`src/rtl/lsu_ctrl_if.sv`:
```
// Request, data-memory bus and writeback response signals of the load/store unit.
// The slave modport is the lsu_ctrl view; the master modport is the environment.
interface lsu_ctrl_if;
    logic        req_valid;
    logic        req_ready;
    logic        req_wr;
    logic        req_rd;
    logic [2:0]  req_memop;
    logic [31:0] req_addr;
    logic [31:0] req_wdata;

    logic        bus_req;
    logic        bus_we;
    logic [31:0] bus_addr;
    logic [3:0]  bus_wmask;
    logic [31:0] bus_wdata;
    logic        bus_ack;
    logic [31:0] bus_rdata;

    logic        rsp_valid;
    logic [31:0] rsp_rdata;
    logic        rsp_err;

    // Handshakes: a request transfers on a clock edge where req_valid && req_ready.
    // bus_req is held with stable bus_we/addr/wmask/wdata until the edge where
    // bus_ack is high. rsp_valid is a single-cycle pulse with no back-pressure.
    modport slave (
        input  req_valid, req_wr, req_rd, req_memop, req_addr, req_wdata,
        output req_ready,
        output bus_req, bus_we, bus_addr, bus_wmask, bus_wdata,
        input  bus_ack, bus_rdata,
        output rsp_valid, rsp_rdata, rsp_err
    );

    modport master (
        output req_valid, req_wr, req_rd, req_memop, req_addr, req_wdata,
        input  req_ready,
        input  bus_req, bus_we, bus_addr, bus_wmask, bus_wdata,
        output bus_ack, bus_rdata,
        input  rsp_valid, rsp_rdata, rsp_err
    );
endinterface

```
`src/rtl/lsu_ctrl.sv`:
```
// Load/store unit: one outstanding word-aligned data-memory transaction with byte
// lanes, load extension, misalign/illegal-op detection and a bus timeout.
module lsu_ctrl #(
    parameter int TIMEOUT = 16
) (
    input  logic        clk,
    input  logic        rstn,
    lsu_ctrl_if.slave   lsu,
    output logic [1:0]  o_dbg_state
);

    localparam logic [1:0] S_IDLE = 2'd0;
    localparam logic [1:0] S_BUS  = 2'd1;
    localparam logic [1:0] S_RESP = 2'd2;

    localparam int CW = (TIMEOUT > 1) ? $clog2(TIMEOUT + 1) : 1;
    localparam logic [CW-1:0] CNT_LAST = CW'((TIMEOUT > 0) ? TIMEOUT - 1 : 0);

    logic [1:0]    r_state;
    logic [CW-1:0] r_cnt;
    logic [2:0]    r_op;
    logic [1:0]    r_lane;
    logic          r_is_ld;

    logic          r_bus_req;
    logic          r_bus_we;
    logic [31:0]   r_bus_addr;
    logic [3:0]    r_bus_wmask;
    logic [31:0]   r_bus_wdata;
    logic          r_rsp_valid;
    logic [31:0]   r_rsp_rdata;
    logic          r_rsp_err;

    logic          w_is_st;
    logic          w_is_ld;
    logic          w_noop;
    logic          w_half;
    logic          w_word;
    logic          w_misal;
    logic          w_st_ill;
    logic          w_ld_ill;
    logic          w_err;
    logic [3:0]    w_mask;
    logic [31:0]   w_wdata;
    logic [31:0]   w_shift;
    logic [31:0]   w_load;
    logic          w_timeout;

    // A request with both req_wr and req_rd is a store.
    assign w_is_st = lsu.req_wr;
    assign w_is_ld = lsu.req_rd & ~lsu.req_wr;
    assign w_noop  = ~lsu.req_wr & ~lsu.req_rd;

    assign w_half   = (lsu.req_memop[1:0] == 2'b01);
    assign w_word   = (lsu.req_memop[1:0] == 2'b10);
    assign w_misal  = (w_half & lsu.req_addr[0]) | (w_word & (|lsu.req_addr[1:0]));
    assign w_st_ill = lsu.req_memop[2] | (lsu.req_memop[1:0] == 2'b11);
    assign w_ld_ill = (lsu.req_memop[1:0] == 2'b11) | (lsu.req_memop[2:1] == 2'b11);
    assign w_err    = (w_is_st & (w_st_ill | w_misal)) | (w_is_ld & (w_ld_ill | w_misal));

    always_comb begin
        w_mask  = 4'b1111;
        w_wdata = lsu.req_wdata;
        case (lsu.req_memop[1:0])
            2'b00: begin
                w_mask  = 4'b0001 << lsu.req_addr[1:0];
                w_wdata = {4{lsu.req_wdata[7:0]}};
            end
            2'b01: begin
                w_mask  = lsu.req_addr[1] ? 4'b1100 : 4'b0011;
                w_wdata = {2{lsu.req_wdata[15:0]}};
            end
            default: begin
                w_mask  = 4'b1111;
                w_wdata = lsu.req_wdata;
            end
        endcase
    end

    // Bring the addressed byte/half down to bit 0 before extension.
    assign w_shift = lsu.bus_rdata >> {r_lane, 3'b000};

    always_comb begin
        w_load = w_shift;
        case (r_op)
            3'b000:  w_load = {{24{w_shift[7]}}, w_shift[7:0]};
            3'b001:  w_load = {{16{w_shift[15]}}, w_shift[15:0]};
            3'b100:  w_load = {24'd0, w_shift[7:0]};
            3'b101:  w_load = {16'd0, w_shift[15:0]};
            default: w_load = w_shift;
        endcase
    end

    assign w_timeout = (TIMEOUT != 0) && (r_cnt == CNT_LAST);

    always_ff @(posedge clk or negedge rstn) begin
        if (!rstn) begin
            r_state     <= S_IDLE;
            r_cnt       <= '0;
            r_op        <= 3'd0;
            r_lane      <= 2'd0;
            r_is_ld     <= 1'b0;
            r_bus_req   <= 1'b0;
            r_bus_we    <= 1'b0;
            r_bus_addr  <= 32'd0;
            r_bus_wmask <= 4'd0;
            r_bus_wdata <= 32'd0;
            r_rsp_valid <= 1'b0;
            r_rsp_rdata <= 32'd0;
            r_rsp_err   <= 1'b0;
        end else begin
            r_rsp_valid <= 1'b0;
            case (r_state)
                S_IDLE: begin
                    if (lsu.req_valid) begin
                        r_op    <= lsu.req_memop;
                        r_lane  <= lsu.req_addr[1:0];
                        r_is_ld <= w_is_ld;
                        r_cnt   <= '0;
                        if (w_noop || w_err) begin
                            r_state     <= S_RESP;
                            r_rsp_valid <= 1'b1;
                            r_rsp_err   <= w_err;
                            r_rsp_rdata <= 32'd0;
                        end else begin
                            r_state     <= S_BUS;
                            r_bus_req   <= 1'b1;
                            r_bus_we    <= w_is_st;
                            r_bus_addr  <= {lsu.req_addr[31:2], 2'b00};
                            r_bus_wmask <= w_is_st ? w_mask : 4'd0;
                            r_bus_wdata <= w_is_st ? w_wdata : 32'd0;
                        end
                    end
                end
                S_BUS: begin
                    // An ack in the timeout cycle still completes the transfer.
                    if (lsu.bus_ack) begin
                        r_state     <= S_RESP;
                        r_bus_req   <= 1'b0;
                        r_rsp_valid <= 1'b1;
                        r_rsp_err   <= 1'b0;
                        r_rsp_rdata <= r_is_ld ? w_load : 32'd0;
                    end else if (w_timeout) begin
                        r_state     <= S_RESP;
                        r_bus_req   <= 1'b0;
                        r_rsp_valid <= 1'b1;
                        r_rsp_err   <= 1'b1;
                        r_rsp_rdata <= 32'd0;
                    end else if (TIMEOUT != 0) begin
                        r_cnt <= r_cnt + 1'b1;
                    end
                end
                S_RESP: begin
                    r_state     <= S_IDLE;
                    r_rsp_err   <= 1'b0;
                    r_rsp_rdata <= 32'd0;
                end
                default: begin
                    r_state <= S_IDLE;
                end
            endcase
        end
    end

    assign lsu.req_ready = (r_state == S_IDLE);
    assign lsu.bus_req   = r_bus_req;
    assign lsu.bus_we    = r_bus_we;
    assign lsu.bus_addr  = r_bus_addr;
    assign lsu.bus_wmask = r_bus_wmask;
    assign lsu.bus_wdata = r_bus_wdata;
    assign lsu.rsp_valid = r_rsp_valid;
    assign lsu.rsp_rdata = r_rsp_rdata;
    assign lsu.rsp_err   = r_rsp_err;
    assign o_dbg_state   = r_state;

endmodule

```
`src/flat_wrapper.sv`:
```
// flat-port wrapper written by rule: the top's interface ports become plain ports
module lsu_ctrl_flat 
#(
    parameter int TIMEOUT = 16
)
  (clk, rstn, o_dbg_state, lsu_req_valid, lsu_req_wr, lsu_req_rd, lsu_req_memop, lsu_req_addr, lsu_req_wdata, lsu_req_ready, lsu_bus_req, lsu_bus_we, lsu_bus_addr, lsu_bus_wmask, lsu_bus_wdata, lsu_bus_ack, lsu_bus_rdata, lsu_rsp_valid, lsu_rsp_rdata, lsu_rsp_err);
  lsu_ctrl_if lsu_i ();
  input  logic clk;
  input  logic rstn;
  output logic [1:0] o_dbg_state;
  input wire logic [$bits(lsu_i.req_valid)-1:0] lsu_req_valid;
  input wire logic [$bits(lsu_i.req_wr)-1:0] lsu_req_wr;
  input wire logic [$bits(lsu_i.req_rd)-1:0] lsu_req_rd;
  input wire logic [$bits(lsu_i.req_memop)-1:0] lsu_req_memop;
  input wire logic [$bits(lsu_i.req_addr)-1:0] lsu_req_addr;
  input wire logic [$bits(lsu_i.req_wdata)-1:0] lsu_req_wdata;
  output wire logic [$bits(lsu_i.req_ready)-1:0] lsu_req_ready;
  output wire logic [$bits(lsu_i.bus_req)-1:0] lsu_bus_req;
  output wire logic [$bits(lsu_i.bus_we)-1:0] lsu_bus_we;
  output wire logic [$bits(lsu_i.bus_addr)-1:0] lsu_bus_addr;
  output wire logic [$bits(lsu_i.bus_wmask)-1:0] lsu_bus_wmask;
  output wire logic [$bits(lsu_i.bus_wdata)-1:0] lsu_bus_wdata;
  input wire logic [$bits(lsu_i.bus_ack)-1:0] lsu_bus_ack;
  input wire logic [$bits(lsu_i.bus_rdata)-1:0] lsu_bus_rdata;
  output wire logic [$bits(lsu_i.rsp_valid)-1:0] lsu_rsp_valid;
  output wire logic [$bits(lsu_i.rsp_rdata)-1:0] lsu_rsp_rdata;
  output wire logic [$bits(lsu_i.rsp_err)-1:0] lsu_rsp_err;
  assign lsu_i.req_valid = lsu_req_valid;
  assign lsu_i.req_wr = lsu_req_wr;
  assign lsu_i.req_rd = lsu_req_rd;
  assign lsu_i.req_memop = lsu_req_memop;
  assign lsu_i.req_addr = lsu_req_addr;
  assign lsu_i.req_wdata = lsu_req_wdata;
  assign lsu_req_ready = lsu_i.req_ready;
  assign lsu_bus_req = lsu_i.bus_req;
  assign lsu_bus_we = lsu_i.bus_we;
  assign lsu_bus_addr = lsu_i.bus_addr;
  assign lsu_bus_wmask = lsu_i.bus_wmask;
  assign lsu_bus_wdata = lsu_i.bus_wdata;
  assign lsu_i.bus_ack = lsu_bus_ack;
  assign lsu_i.bus_rdata = lsu_bus_rdata;
  assign lsu_rsp_valid = lsu_i.rsp_valid;
  assign lsu_rsp_rdata = lsu_i.rsp_rdata;
  assign lsu_rsp_err = lsu_i.rsp_err;
  lsu_ctrl #(.TIMEOUT(TIMEOUT)) u_core (.clk(clk), .rstn(rstn), .lsu(lsu_i), .o_dbg_state(o_dbg_state));
endmodule
```
`config.mk`:
```
export PLATFORM = ihp-sg13g2
export DESIGN_NAME = lsu_ctrl_flat
export DESIGN_NICKNAME = d
export VERILOG_FILES = /design/src/rtl/lsu_ctrl_if.sv /design/src/rtl/lsu_ctrl.sv /design/src/flat_wrapper.sv
export SDC_FILE = /design/constraint.sdc
export NUM_CORES = 1
export LEC_CHECK = 0
export BUFFER_PORTS_ARGS = -buffer_cell sg13g2_buf_4
export CAP_MARGIN = 20
export CORE_UTILIZATION = 51
export DETAILED_ROUTE_END_ITERATION = 16
export GPL_TIMING_DRIVEN = 0
export PLACE_DENSITY = 0.8
export SLEW_MARGIN = 20
export SYNTH_ARGS = -nofsm -noshare
export SYNTH_HDL_FRONTEND = slang
export SYNTH_SLANG_ARGS = --single-unit
```
`constraint.sdc`:
```
create_clock -name clk -period 2 [get_ports clk]
set_clock_uncertainty 0.1 [all_clocks]
set_input_delay 0.4 -clock clk [delete_from_list [all_inputs] [get_ports clk]]
set_output_delay 0.4 -clock clk [all_outputs]
set_load 0.005 [all_outputs]
```
==> metrics.yaml, run 1 <==
setup_path:
  cpMostUsedCell: "buf_1"
  rrSetupSlack_ns: 0.24
  crit_type: "reg2reg"
  critPathLaunchType: "flip-flop"
  crit_required_ns: 2.13
  cp_slowest_cell: "dfrbpq_1"
  path_cells: "nor2b_1, nor2b_1, buf_2, buf_1, nand2b_1, buf_4, buf_1, buf_2, buf_1, nand2_1, o21ai_1"
  path_buf_inv: 6
  critPathMaxFanout: 8
  crit_arrival_ns: 1.89
  cp_slowest_stage_delay_ns: 0.22
  end_kind: "flip-flop"
  crit_family: "buffers and inverters"
timing:
  timing.hold.ws_ns: 0.1224
  fin_tns_setup_ns: 0
  setup_violations: 0
  fanout_violations: 1
  final_hold_viol_count: 0
  finalCritPeriodShare_pct: 88.08
  fmaxAchievable_ghz: 0.5677
  period_needed_ns: 1.762
  slew_violations: 0
  relSlewSlack_pct: 87.80
  rsz0062_at_grt: "no"
  worstMarginPinSlew_ns: 0.3059
detailed_routing:
  drtPass1Iterations: 5
  wire_per_inst_um: 30.51
  routed_wirelength_um: 26150
  drtAntennaViolNets: 0
  drcViolationCount: 0
  vias: 5149
  drt_iter0_markers: 238
  vias_per_cell: 6.008
run_status:
  violations: "fanout limit"
  status: "finished with violations"
synthesis:
  synth_top_flop_cell: "dfrbpq_1"
  synth_top_area_share_pct: 56.06
  avgSynthCellArea_um2: 18.72
  ys_seq_area_share_pct: 56.06
  synthXorXnorAreaFrac_pct: 0.2889
  synth_top_cells_by_count: "dfrbpq_1, nand2_1, mux2_1"
  ys_warn_count: 1
  ys_ff_latch: 115
  yosysTopAreaCell: "dfrbpq_1"
  synthCells: 537
  synth-simple-area-share_pct: 12.06
  yosys.cell_count.top_type: "dfrbpq_1"
  synth-compound-area-share_pct: 13.66
  syn_area_mm2: 0.01005
  synthMuxAreaShare_pct: 11.38
  synth_comb_area_leader: "compound AO/OA/AOI/OAI gates"
  synth_cell_type_count: 30
  synth.area.top_cells: "dfrbpq_1, mux2_1, nand2_1, o21ai_1, a21oi_1"
clocking:
  holdBufCountCts: 0
  cts_resized: 0
  cts_setup_buffers: 0
  cts-htree-levels: 5
  root_buffer: "buf_8"
  clk_pin_slew_ns: 0.02
  insertion_delay_ns: 0.36
  cts_tree: "done"
  max-clock-path-buffers: 3
  cts_buffers: 49
  clock-sinks: 115
layout:
  drive_gt1_share_pct: 32.79
  area_growth_pct: 49.25
  layout.nets: 951
  n_antenna_cell: 0
  fin_cells: 857
  fillers: 706
floorplan:
  tapCellCount: 0
  die-area_mm2: 0.03076
  fp.dieW_um: 175.4
  rows: 36
  die_h_um: 175.4
  core_area_mm2: 0.01901
  initial_core_util_pct: 52.87
  io_pins: 212
placement:
  gp_congestion: 0.6011
  place_inst: 795
  io_buffers: 207
  dpl.hpwl_um: 20600
grt:
  grt_use_total_pct: 11.50
  grt_pass1_vias: 5466
  overflow: 0
  grt_pass1_wl_um: 39720
  grt_antenna_before_repair: 0
  grt_max_degree: 17
hold_path:
  hold_path_class: "in2reg"
power_and_ir_drop:
  cellPowerDensity_mw_per_mm2: 594.4
  ir_drop_mv: 7.328
  p_leak_uw: 0.4130
flow_run:
  maxCapViolCount: 0
## power breakdown
| part | switching, uW | total, uW | internal (uW) |
|---|---|---|---|
| logic | 626 | 1590 | 963 |
| clock network | 929 | 3310 | 2380 |
| registers | 207 | 4010 | 3800 |
## final cells by class
type                       instances  area [um2]  area share, %
inverter                          22       119.8         0.7984
sequential                       115        5634          37.56
buffer                            42       531.6          3.544
multi-input combinational        357        3758          25.05
timing repair buffer             257        3368          22.45
tie                                2       14.52        0.09677
clock inverter                    13       70.76         0.4718
clock buffer                      49        1504          10.03
## worst reg2reg max path: cells and delay by family, from the launching register on
family,cells,stage delay (ns)
compound gates,1,0.06
buf+inv,6,0.79
flops,1,0.22
simple gates,4,0.48
## cell usage in the layout, fill, tap and decap left out
cell type and n:
buf_4 208, dfrbpq_1 115, nand2_1 87, buf_1 70
mux2_1 63, o21ai_1 57, buf_8 43, a21oi_1 40
inv_1 35, a22oi_1 33, nor2b_1 22, nor2_1 19
buf_16 17, buf_2 10, a21o_1 6, nand2b_1 5
a221oi_1 4, nand3_1 4, or2_1 3, nand4_1 2
or2_2 2, and2_1 2, xor2_1 2, tielo 2
nor2b_2 1, nor4_1 1, nor3_1 1, or3_1 1
and4_1 1, and3_1 1
## state kept, by name (all words and copies together), names as in the netlist
register and count:
u_core.lsu.bus_addr 30, u_core.o_dbg_state 2, u_core.r_cnt 5, u_core.lsu.bus_wdata 32, u_core.r_is_ld 1, u_core.r_op 3
u_core.lsu.rsp_rdata 32, u_core.lsu.bus_wmask 4, u_core.lsu.bus_req 1, u_core.lsu.rsp_valid 1, u_core.lsu.bus_we 1, u_core.r_lane 2
u_core.lsu.rsp_err 1
## logic make-up (layout without fill, tap and decap cells)
kind of cell / Yosys count / count (layout)
AO/OA/AOI/OAI: 140 / 140
AND/OR/NAND/NOR: 152 / 152
other: 1 / 2
multiplexers: 63 / 63
XOR/XNOR: 2 / 2
buffers and inverters: 64 / 383
flip-flops: 115 / 115
## path summary, 6_finish.rpt
kind                                         startpoint                       end  cells after the start
worst min register to register  u_core.lsu.rsp_rdata[5]   u_core.lsu.rsp_rdata[5]                      2
worst max register to register    u_core.o_dbg_state[0]  u_core.lsu.bus_wdata[22]                     11
worst max-delay path              u_core.o_dbg_state[0]  u_core.lsu.bus_wdata[22]                     11
worst min-delay path                         lsu_req_rd            u_core.r_is_ld                      3
max in group asynchronous                          rstn   u_core.lsu.bus_wdata[3]                      5
min in group asynchronous                          rstn   u_core.lsu.rsp_rdata[5]                      3
## stage by stage
stage / total power (uW) / util, % / worst slack, ns / area [um2]
floorplan: 4625 / - / 0.4744 / 10060
global placement: 5526 / 68.72 / 0.3026 / 13060
detailed placement: 5621 / 70.63 / 0.006296 / 13420
CTS: 8961 / 78.91 / 0.2350 / 15000
global route: 9251 / 78.91 / 0.08152 / 15000
finish: 8915 / 78.91 / 0.2384 / 15000
## layer usage
layer / global-route usage [%] / up-vias / wire length [um]
Metal3: 18.26 / 186 / 11730
Metal5: 0 / - / 0
Metal4: 0.05880 / 0 / 976
Metal1: - / 2584 / -
Metal2: 28.84 / 2379 / 13440
No activity file was read; power rests on OpenSTA's default activity.
==> run 2, diff against run 1 <==
--- a/config.mk
+++ b/config.mk
@@ -5,12 +5,12 @@
 export SDC_FILE = /design/constraint.sdc
 export NUM_CORES = 1
 export LEC_CHECK = 0
-export BUFFER_PORTS_ARGS = -buffer_cell sg13g2_buf_4
 export CAP_MARGIN = 20
-export CORE_UTILIZATION = 51
+export CORE_UTILIZATION = 60
 export DETAILED_ROUTE_END_ITERATION = 16
+export DONT_BUFFER_PORTS = 1
 export GPL_TIMING_DRIVEN = 0
-export PLACE_DENSITY = 0.8
+export PLACE_DENSITY = 0.78
 export SLEW_MARGIN = 20
 export SYNTH_ARGS = -nofsm -noshare
 export SYNTH_HDL_FRONTEND = slang
==> run 2 against run 1 <==
Net effect: the run ends with hold timing, fanout limit unresolved; sequential share of layout area rose by 9.3 points; final cell count fell by 21%; register-to-register slack barely moved; fmax rose by 0.16%; worst hold slack got worse by 0.14 ns; die area fell by 12%; first-iteration DRC count rose by 50%; total power fell by 23%; critical path type unchanged.
==> metrics.yaml, run 2 (synthesis gave the netlist of run 1 again) <==
setup_path:
  reg2reg_from: "u_core.o_dbg_state[0]"
  crit_required_ns: 2.20  # +0.07 ns
  crit_type: "reg2reg"
  cp_slowest_stage_delay_ns: 0.23  # about the same
  rrSetupSlack_ns: 0.24  # about the same
  crit_family: "buffers and inverters"
  cpMostUsedCell: "buf_1"
  end_kind: "flip-flop"
  path_buf_inv: 5  # -1
  critPathMaxFanout: 8  # unchanged
  rr_worst_depth: 9  # -2
  r2r-end: "u_core.lsu.bus_addr[2]"
  critPathLaunchType: "flip-flop"
  crit_arrival_ns: 1.96  # +0.07 ns
  cp_slowest_cell: "dfrbpq_1"
  path_cells: "nor2b_1, nand2b_1, buf_1, buf_1, nor2_1, buf_2, buf_8, buf_1, mux2_1"
  path_depth: 9  # -2
detailed_routing:
  drtPass1Iterations: 4  # -1
  wire_per_inst_um: 35.43  # +16%
  dr_wl_metal4_um: 751  # -23%
  routed_wirelength_um: 24130  # -7.7%
  drcViolationCount: 0  # unchanged
  drtAntennaViolNets: 0  # unchanged
  wl_metal2_um: 12500  # -7.0%
  vias: 4606  # -11%
  wl_metal3_um: 10880  # -7.3%
  vias_per_cell: 6.764  # +13%
  drt_iter0_markers: 357  # +50%
layout:
  layout_common_cells: "dfrbpq_1, nand2_1, mux2_1, o21ai_1, buf_1"
  fin_cells: 681  # -21%
  final_common_cell: "dfrbpq_1"
  layout.nets: 775  # -19%
  area_growth_pct: 19.66
  n_antenna_cell: 0  # unchanged
  drive_gt1_share_pct: 10.87  # -22 points
timing:
  finalCritPeriodShare_pct: 87.94  # -0.14 points
  final_hold_viol_count: 5  # +5
  timing.hold.ws_ns: -0.01297  # -0.1354 ns
  fin_tns_setup_ns: 0  # unchanged
  slew_violations: 0  # unchanged
  period_needed_ns: 1.759  # -0.002860 ns
  fanout_violations: 2  # +1
  fmaxAchievable_ghz: 0.5686  # +0.16%
  setup_violations: 0  # unchanged
  rsz0062_at_grt: "no"
  fin_ws_ns: 0.2413  # +0.002860 ns
  relSlewSlack_pct: 76.59  # -11 points
  worstMarginPinSlew_ns: 0.5869  # +0.2810 ns
floorplan:
  initial_core_util_pct: 62.40  # +9.5 points
  fp.dieW_um: 164.4  # -6.2%
  die_h_um: 164.4  # -6.2%
  io_pins: 212  # unchanged
  rows: 33  # -8.3%
  die-area_mm2: 0.02703  # -12%
  tapCellCount: 0  # unchanged
  core_area_mm2: 0.01611  # -15%
placement:
  place_ws_ns: 0.08681  # +0.08052 ns
  dpl.hpwl_um: 17340  # -16%
  gp_congestion: 0.5800  # -3.5%
  place_inst: 569  # -28%
  io_buffers: 0  # -100%
clocking:
  cts-htree-levels: 5  # unchanged
  clk_pin_slew_ns: 0.04  # +0.02 ns
  root_buffer: "buf_4"
  insertion_delay_ns: 0.42  # +0.06 ns
  clock-sinks: 115  # unchanged
  cts_tree: "done"
  cts_buffers: 49  # unchanged
  max-clock-path-buffers: 3  # unchanged
  cts_resized: 0  # unchanged
grt:
  grt_antenna_before_repair: 0  # unchanged
  grt_pass1_vias: 4642  # -15%
  grt_use_total_pct: 11.67  # +0.17 points
  overflow: 0  # unchanged
  grt_max_degree: 116  # +99
  grt_pass1_wl_um: 35190  # -11%
flow_run:
  maxCapViolCount: 0  # unchanged
power_and_ir_drop:
  cellPowerDensity_mw_per_mm2: 574.1  # -3.4%
  p_leak_uw: 0.3507  # -15%
  ir_drop_mv: 4.691  # -36%
  power.total_uw: 6904  # -23%
run_status:
  violations: "hold timing, fanout limit"
  status: "finished with violations"
hold_path:
  hold_path_class: "in2async"
-- run 2: worst register-to-register path, delay by kind of cell, from the launching register on --
kind / cells / stage delay (ns)
buffers and inverters: 5 / 0.77
DFF: 1 / 0.23
and+or+nand+nor: 3 / 0.31
muxes: 1 / 0.22
-- run 2: per-layer routing --
metal / part of all wire, % / global-route usage (%)
Metal4: 3.1 / 0.1014
Metal3: 45 / 18.38
Metal2: 52 / 29.36
Metal5: 0 / 0
-- run 2: worst max path at each step --
stage	startpoint	to	slack, ns
after floorplan	lsu_req_wr	u_core.lsu.rsp_err	0.47
after global placement	lsu_req_wr	u_core.lsu.rsp_err	0.32
after detailed placement	lsu_req_valid	u_core.lsu.bus_addr[11]	0.09
after CTS	u_core.o_dbg_state[0]	u_core.lsu.bus_addr[2]	0.24
after global routing	u_core.o_dbg_state[0]	u_core.lsu.bus_wdata[16]	0.06
final	u_core.o_dbg_state[0]	u_core.lsu.bus_addr[2]	0.24
-- run 2: repair_timing --
| action | CTS | global route |
|---|---|---|
| setup buffers | 0 | 0 |
| hold endpoints to repair | 28 | 23 |
| hold buffers | 28 | 22 |
-- run 2: power by group --
group | total [uW] | switching (uW) | internal (uW)
clock | 1940 | 731 | 1200
combinational | 890 | 406 | 484
sequential | 4080 | 281 | 3800
-- run 2: cell type report --
type / instances / area [um2]
Clock inverter: 13 / 70.76
Multi-Input combinational cell: 357 / 3758
Clock buffer: 49 / 856.4
Fill cell: 664 / 4081
Tie cell: 2 / 14.52
Timing Repair Buffer: 81 / 1041
Buffer: 42 / 531.6
Inverter: 22 / 119.8
Sequential cell: 115 / 5634
-- run 2: metrics by stage --
stage	util, %	instance area (um2)	hold slack (ns)
CTS	72.43	11670	0.0003307
floorplan	-	10060	0.1699
finish	74.66	12030	-0.01297
global placement	62.44	10060	0.1861
detailed placement	63.84	10280	0.1946
global route	74.66	12030	0.0008580
==> run 3, diff against run 2 <==
--- a/config.mk
+++ b/config.mk
@@ -5,12 +5,13 @@
 export SDC_FILE = /design/constraint.sdc
 export NUM_CORES = 1
 export LEC_CHECK = 0
+export ABC_AREA = 1
 export CAP_MARGIN = 20
 export CORE_UTILIZATION = 60
 export DETAILED_ROUTE_END_ITERATION = 16
 export DONT_BUFFER_PORTS = 1
 export GPL_TIMING_DRIVEN = 0
-export PLACE_DENSITY = 0.78
+export PLACE_DENSITY = 0.77
 export SLEW_MARGIN = 20
 export SYNTH_ARGS = -nofsm -noshare
 export SYNTH_HDL_FRONTEND = slang
==> run 3 against run 2 <==
Net effect: the run still ends with hold timing, fanout limit unresolved; total power grew 17%; final cell count grew 28%; worst hold slack gained 0.0018 ns; area after synthesis grew 8.8%; clock power is essentially flat; count of clock-buffer cells in the layout is the same; first-iteration DRC count grew 17%; non-clock buffer count grew 7; critical path type is now in2reg; worst setup slack lost 0.16 ns; utilization shrank 2.4 points; via count grew 22%.
==> metrics.yaml, run 3 <==
floorplan:
  io_pins: 212  # unchanged
  rows: 35  # +6.1%
  die-area_mm2: 0.02890  # +6.9%
  fp.dieW_um: 170.0  # +3.4%
  die_h_um: 170.0  # +3.4%
  initial_core_util_pct: 61.49  # -0.91 points
  core_area_mm2: 0.01778  # +10%
  tapCellCount: 0  # unchanged
timing:
  fanout_violations: 3  # +1
  timing.hold.ws_ns: -0.01113  # +0.001835 ns
  setup_violations: 0  # unchanged
  fin_ws_ns: 0.08116  # -0.1601 ns
  period_needed_ns: 1.919  # +0.1601 ns
  fmaxAchievable_ghz: 0.5211  # -8.3%
  worstMarginPinSlew_ns: 0.3207  # -0.2662 ns
  relSlewSlack_pct: 87.21  # +11 points
  slew_violations: 0  # unchanged
  final_hold_viol_count: 27  # +22
  rsz0062_at_grt: "no"
  finalCritPeriodShare_pct: 95.94  # +8.0 points
grt:
  grt_use_total_pct: 12.41  # +0.74 points
  grt_max_degree: 116  # unchanged
  grt_antenna_before_repair: 0  # unchanged
  overflow: 0  # unchanged
  grt_pass1_vias: 5424  # +17%
  grt_pass1_wl_um: 40050  # +14%
layout:
  final_common_cell: "nand2_1"
  area_growth_pct: 17.52
  n_antenna_cell: 0  # unchanged
  drive_gt1_share_pct: 10.92  # +0.053 points
  layout_common_cells: "nand2_1, dfrbpq_1, o21ai_1, inv_1, buf_1"
  layout.nets: 964  # +24%
  final_cell_area_mm2: 0.01285  # +6.9%
setup_path:
  reg2reg_from: "u_core.o_dbg_state[0]"
  cp_slowest_cell: "dlygate4sd3_1"
  critPathMaxFanout: 8  # unchanged
  critPathLaunchType: "input port"
  cp_slowest_stage_delay_ns: 0.38  # +0.15 ns
  rr_worst_depth: 10  # +1
  r2r-end: "u_core.lsu.bus_addr[6]"
  crit_type: "in2reg"
  rrSetupSlack_ns: 0.21  # -0.03 ns
  crit_required_ns: 2.17  # -0.03 ns
  end_kind: "flip-flop"
  crit_arrival_ns: 2.09  # +0.13 ns
  path_cells: "dlygate4sd3_1, inv_1, nand2_1, nand2_1, nand3_1, inv_2, nand2_2, buf_8, buf_16, buf_2, buf_16, buf_1, o21ai_1"
power_and_ir_drop:
  p_leak_uw: 0.4001  # +14%
  cellPowerDensity_mw_per_mm2: 628.9  # +9.5%
  power.total_uw: 8081  # +17%
  ir_drop_mv: 18.58  # +300%
run_status:
  violations: "hold timing, fanout limit"
  status: "finished with violations"
clocking:
  cts_buffers: 49  # unchanged
  cts_tree: "done"
  max-clock-path-buffers: 3  # unchanged
  cts-htree-levels: 5  # unchanged
  cts_setup_buffers: 0  # unchanged
  clock-sinks: 115  # unchanged
  insertion_delay_ns: 0.42  # about the same
  root_buffer: "buf_4"
  clk_pin_slew_ns: 0.04  # about the same
detailed_routing:
  wl_metal3_um: 11070  # +1.8%
  wl_metal2_um: 14050  # +12%
  drtPass1Iterations: 5  # +1
  vias: 5609  # +22%
  wire_per_inst_um: 31.29  # -12%
  drtAntennaViolNets: 0  # unchanged
  drt_iter0_markers: 416  # +17%
  dr_wl_metal4_um: 2024  # +170%
  routed_wirelength_um: 27220  # +13%
  vias_per_cell: 6.447  # -4.7%
  drcViolationCount: 0  # unchanged
synthesis:
  yosysTopAreaCell: "dfrbpq_1"
  synth_top_flop_cell: "dfrbpq_1"
  synth.area.top_cells: "dfrbpq_1, nand2_1, o21ai_1, inv_1, a21oi_1"
  synth_cell_type_count: 29  # -3.3%
  ys_warn_count: 1  # unchanged
  ys_seq_area_share_pct: 51.53  # -4.5 points
  yosys.cell_count.top_type: "nand2_1"
  synth_top_cells_by_count: "nand2_1, dfrbpq_1, o21ai_1"
  ys_ff_latch: 115  # unchanged
  synthCells: 725  # +35%
  avgSynthCellArea_um2: 15.08  # -19%
  synth_top_area_share_pct: 51.53  # -4.5 points
  syn_area_mm2: 0.01093  # +8.8%
placement:
  dpl.hpwl_um: 19650  # +13%
  placed_cell_area_mm2: 0.01123  # +9.2%
  gp_congestion: 0.5752  # -0.83%
  io_buffers: 0  # unchanged
  place_ws_ns: -0.5444  # -0.6312 ns
hold_path:
  hold_path_class: "in2async"
flow_run:
  maxCapViolCount: 0  # unchanged
[run 3: layout make-up]
type	instances	area (um2)
multi-input combinational	477	4013
buffer	48	812.9
inverter	84	466.3
timing repair buffer	82	981.6
fill	822	4932
sequential	115	5634
clock inverter	13	70.76
tie	2	14.52
clock buffer	49	856.4
[run 3: repair_timing]
item                                    CTS  global route
hold endpoints to repair                 34            17
resized for setup                         1             2
hold buffers                             34             8
endpoints found under the setup margin   29            28
[run 3: kinds of logic (layout without fill, tap and decap cells)]
kind of cell	Yosys count	after routing	share of synthesized area (%)
AOI/OAI and AO/OA	168	168	14.75
buffers and inverters	132	276	11.70
DFF	115	115	51.53
muxes	1	1	0.1659
other	1	2	0.06638
and+or+nand+nor	308	308	21.79
[run 3: layer usage]
metal,GRT usage (%),up-vias,share of wire [%]
Metal5,0,-,0.26
Metal4,0.5537,9,7.4
Metal3,17.79,304,41
Metal2,33.11,2612,52
Metal1,-,2684,-
[run 3: worst max-delay path: cells and delay by family]
family,cells,cell delay (ns)
compound gates,1,0.18
buf+inv,8,1.13
simple gates,4,0.37
[run 3: where the power goes]
group,internal [uW],switching (uW)
registers,4100,387
logic,686,971
clock network,1200,730
[run 3: worst max path at each step]
stage / startpoint / cells past startpoint / slack, ns / endpoint
after floorplan: lsu_req_memop[1] / 13 / 0.62 / u_core.lsu.bus_addr[19]
after global placement: lsu_req_memop[1] / 13 / 0.43 / u_core.lsu.bus_addr[21]
after detailed placement: lsu_req_memop[1] / 16 / -0.54 / u_core.lsu.bus_addr[12]
after CTS: lsu_req_memop[1] / 16 / 0.07 / u_core.lsu.bus_addr[12]
after global routing: lsu_req_memop[0] / 13 / 0.03 / u_core.lsu.bus_addr[6]
final: lsu_req_memop[0] / 13 / 0.08 / u_core.lsu.bus_addr[6]
[run 3: through the flow]
| stage | setup TNS, ns | utilization (%) | std cells |
|---|---|---|---|
| after floorplan | 0 | - | 726 |
| after global placement | 0 | 61.53 | 726 |
| after detailed placement | -19.09 | 63.16 | 766 |
| after CTS | 0 | 71.51 | 862 |
| after global routing | 0 | 72.27 | 870 |
| final | 0 | 72.27 | 870 |
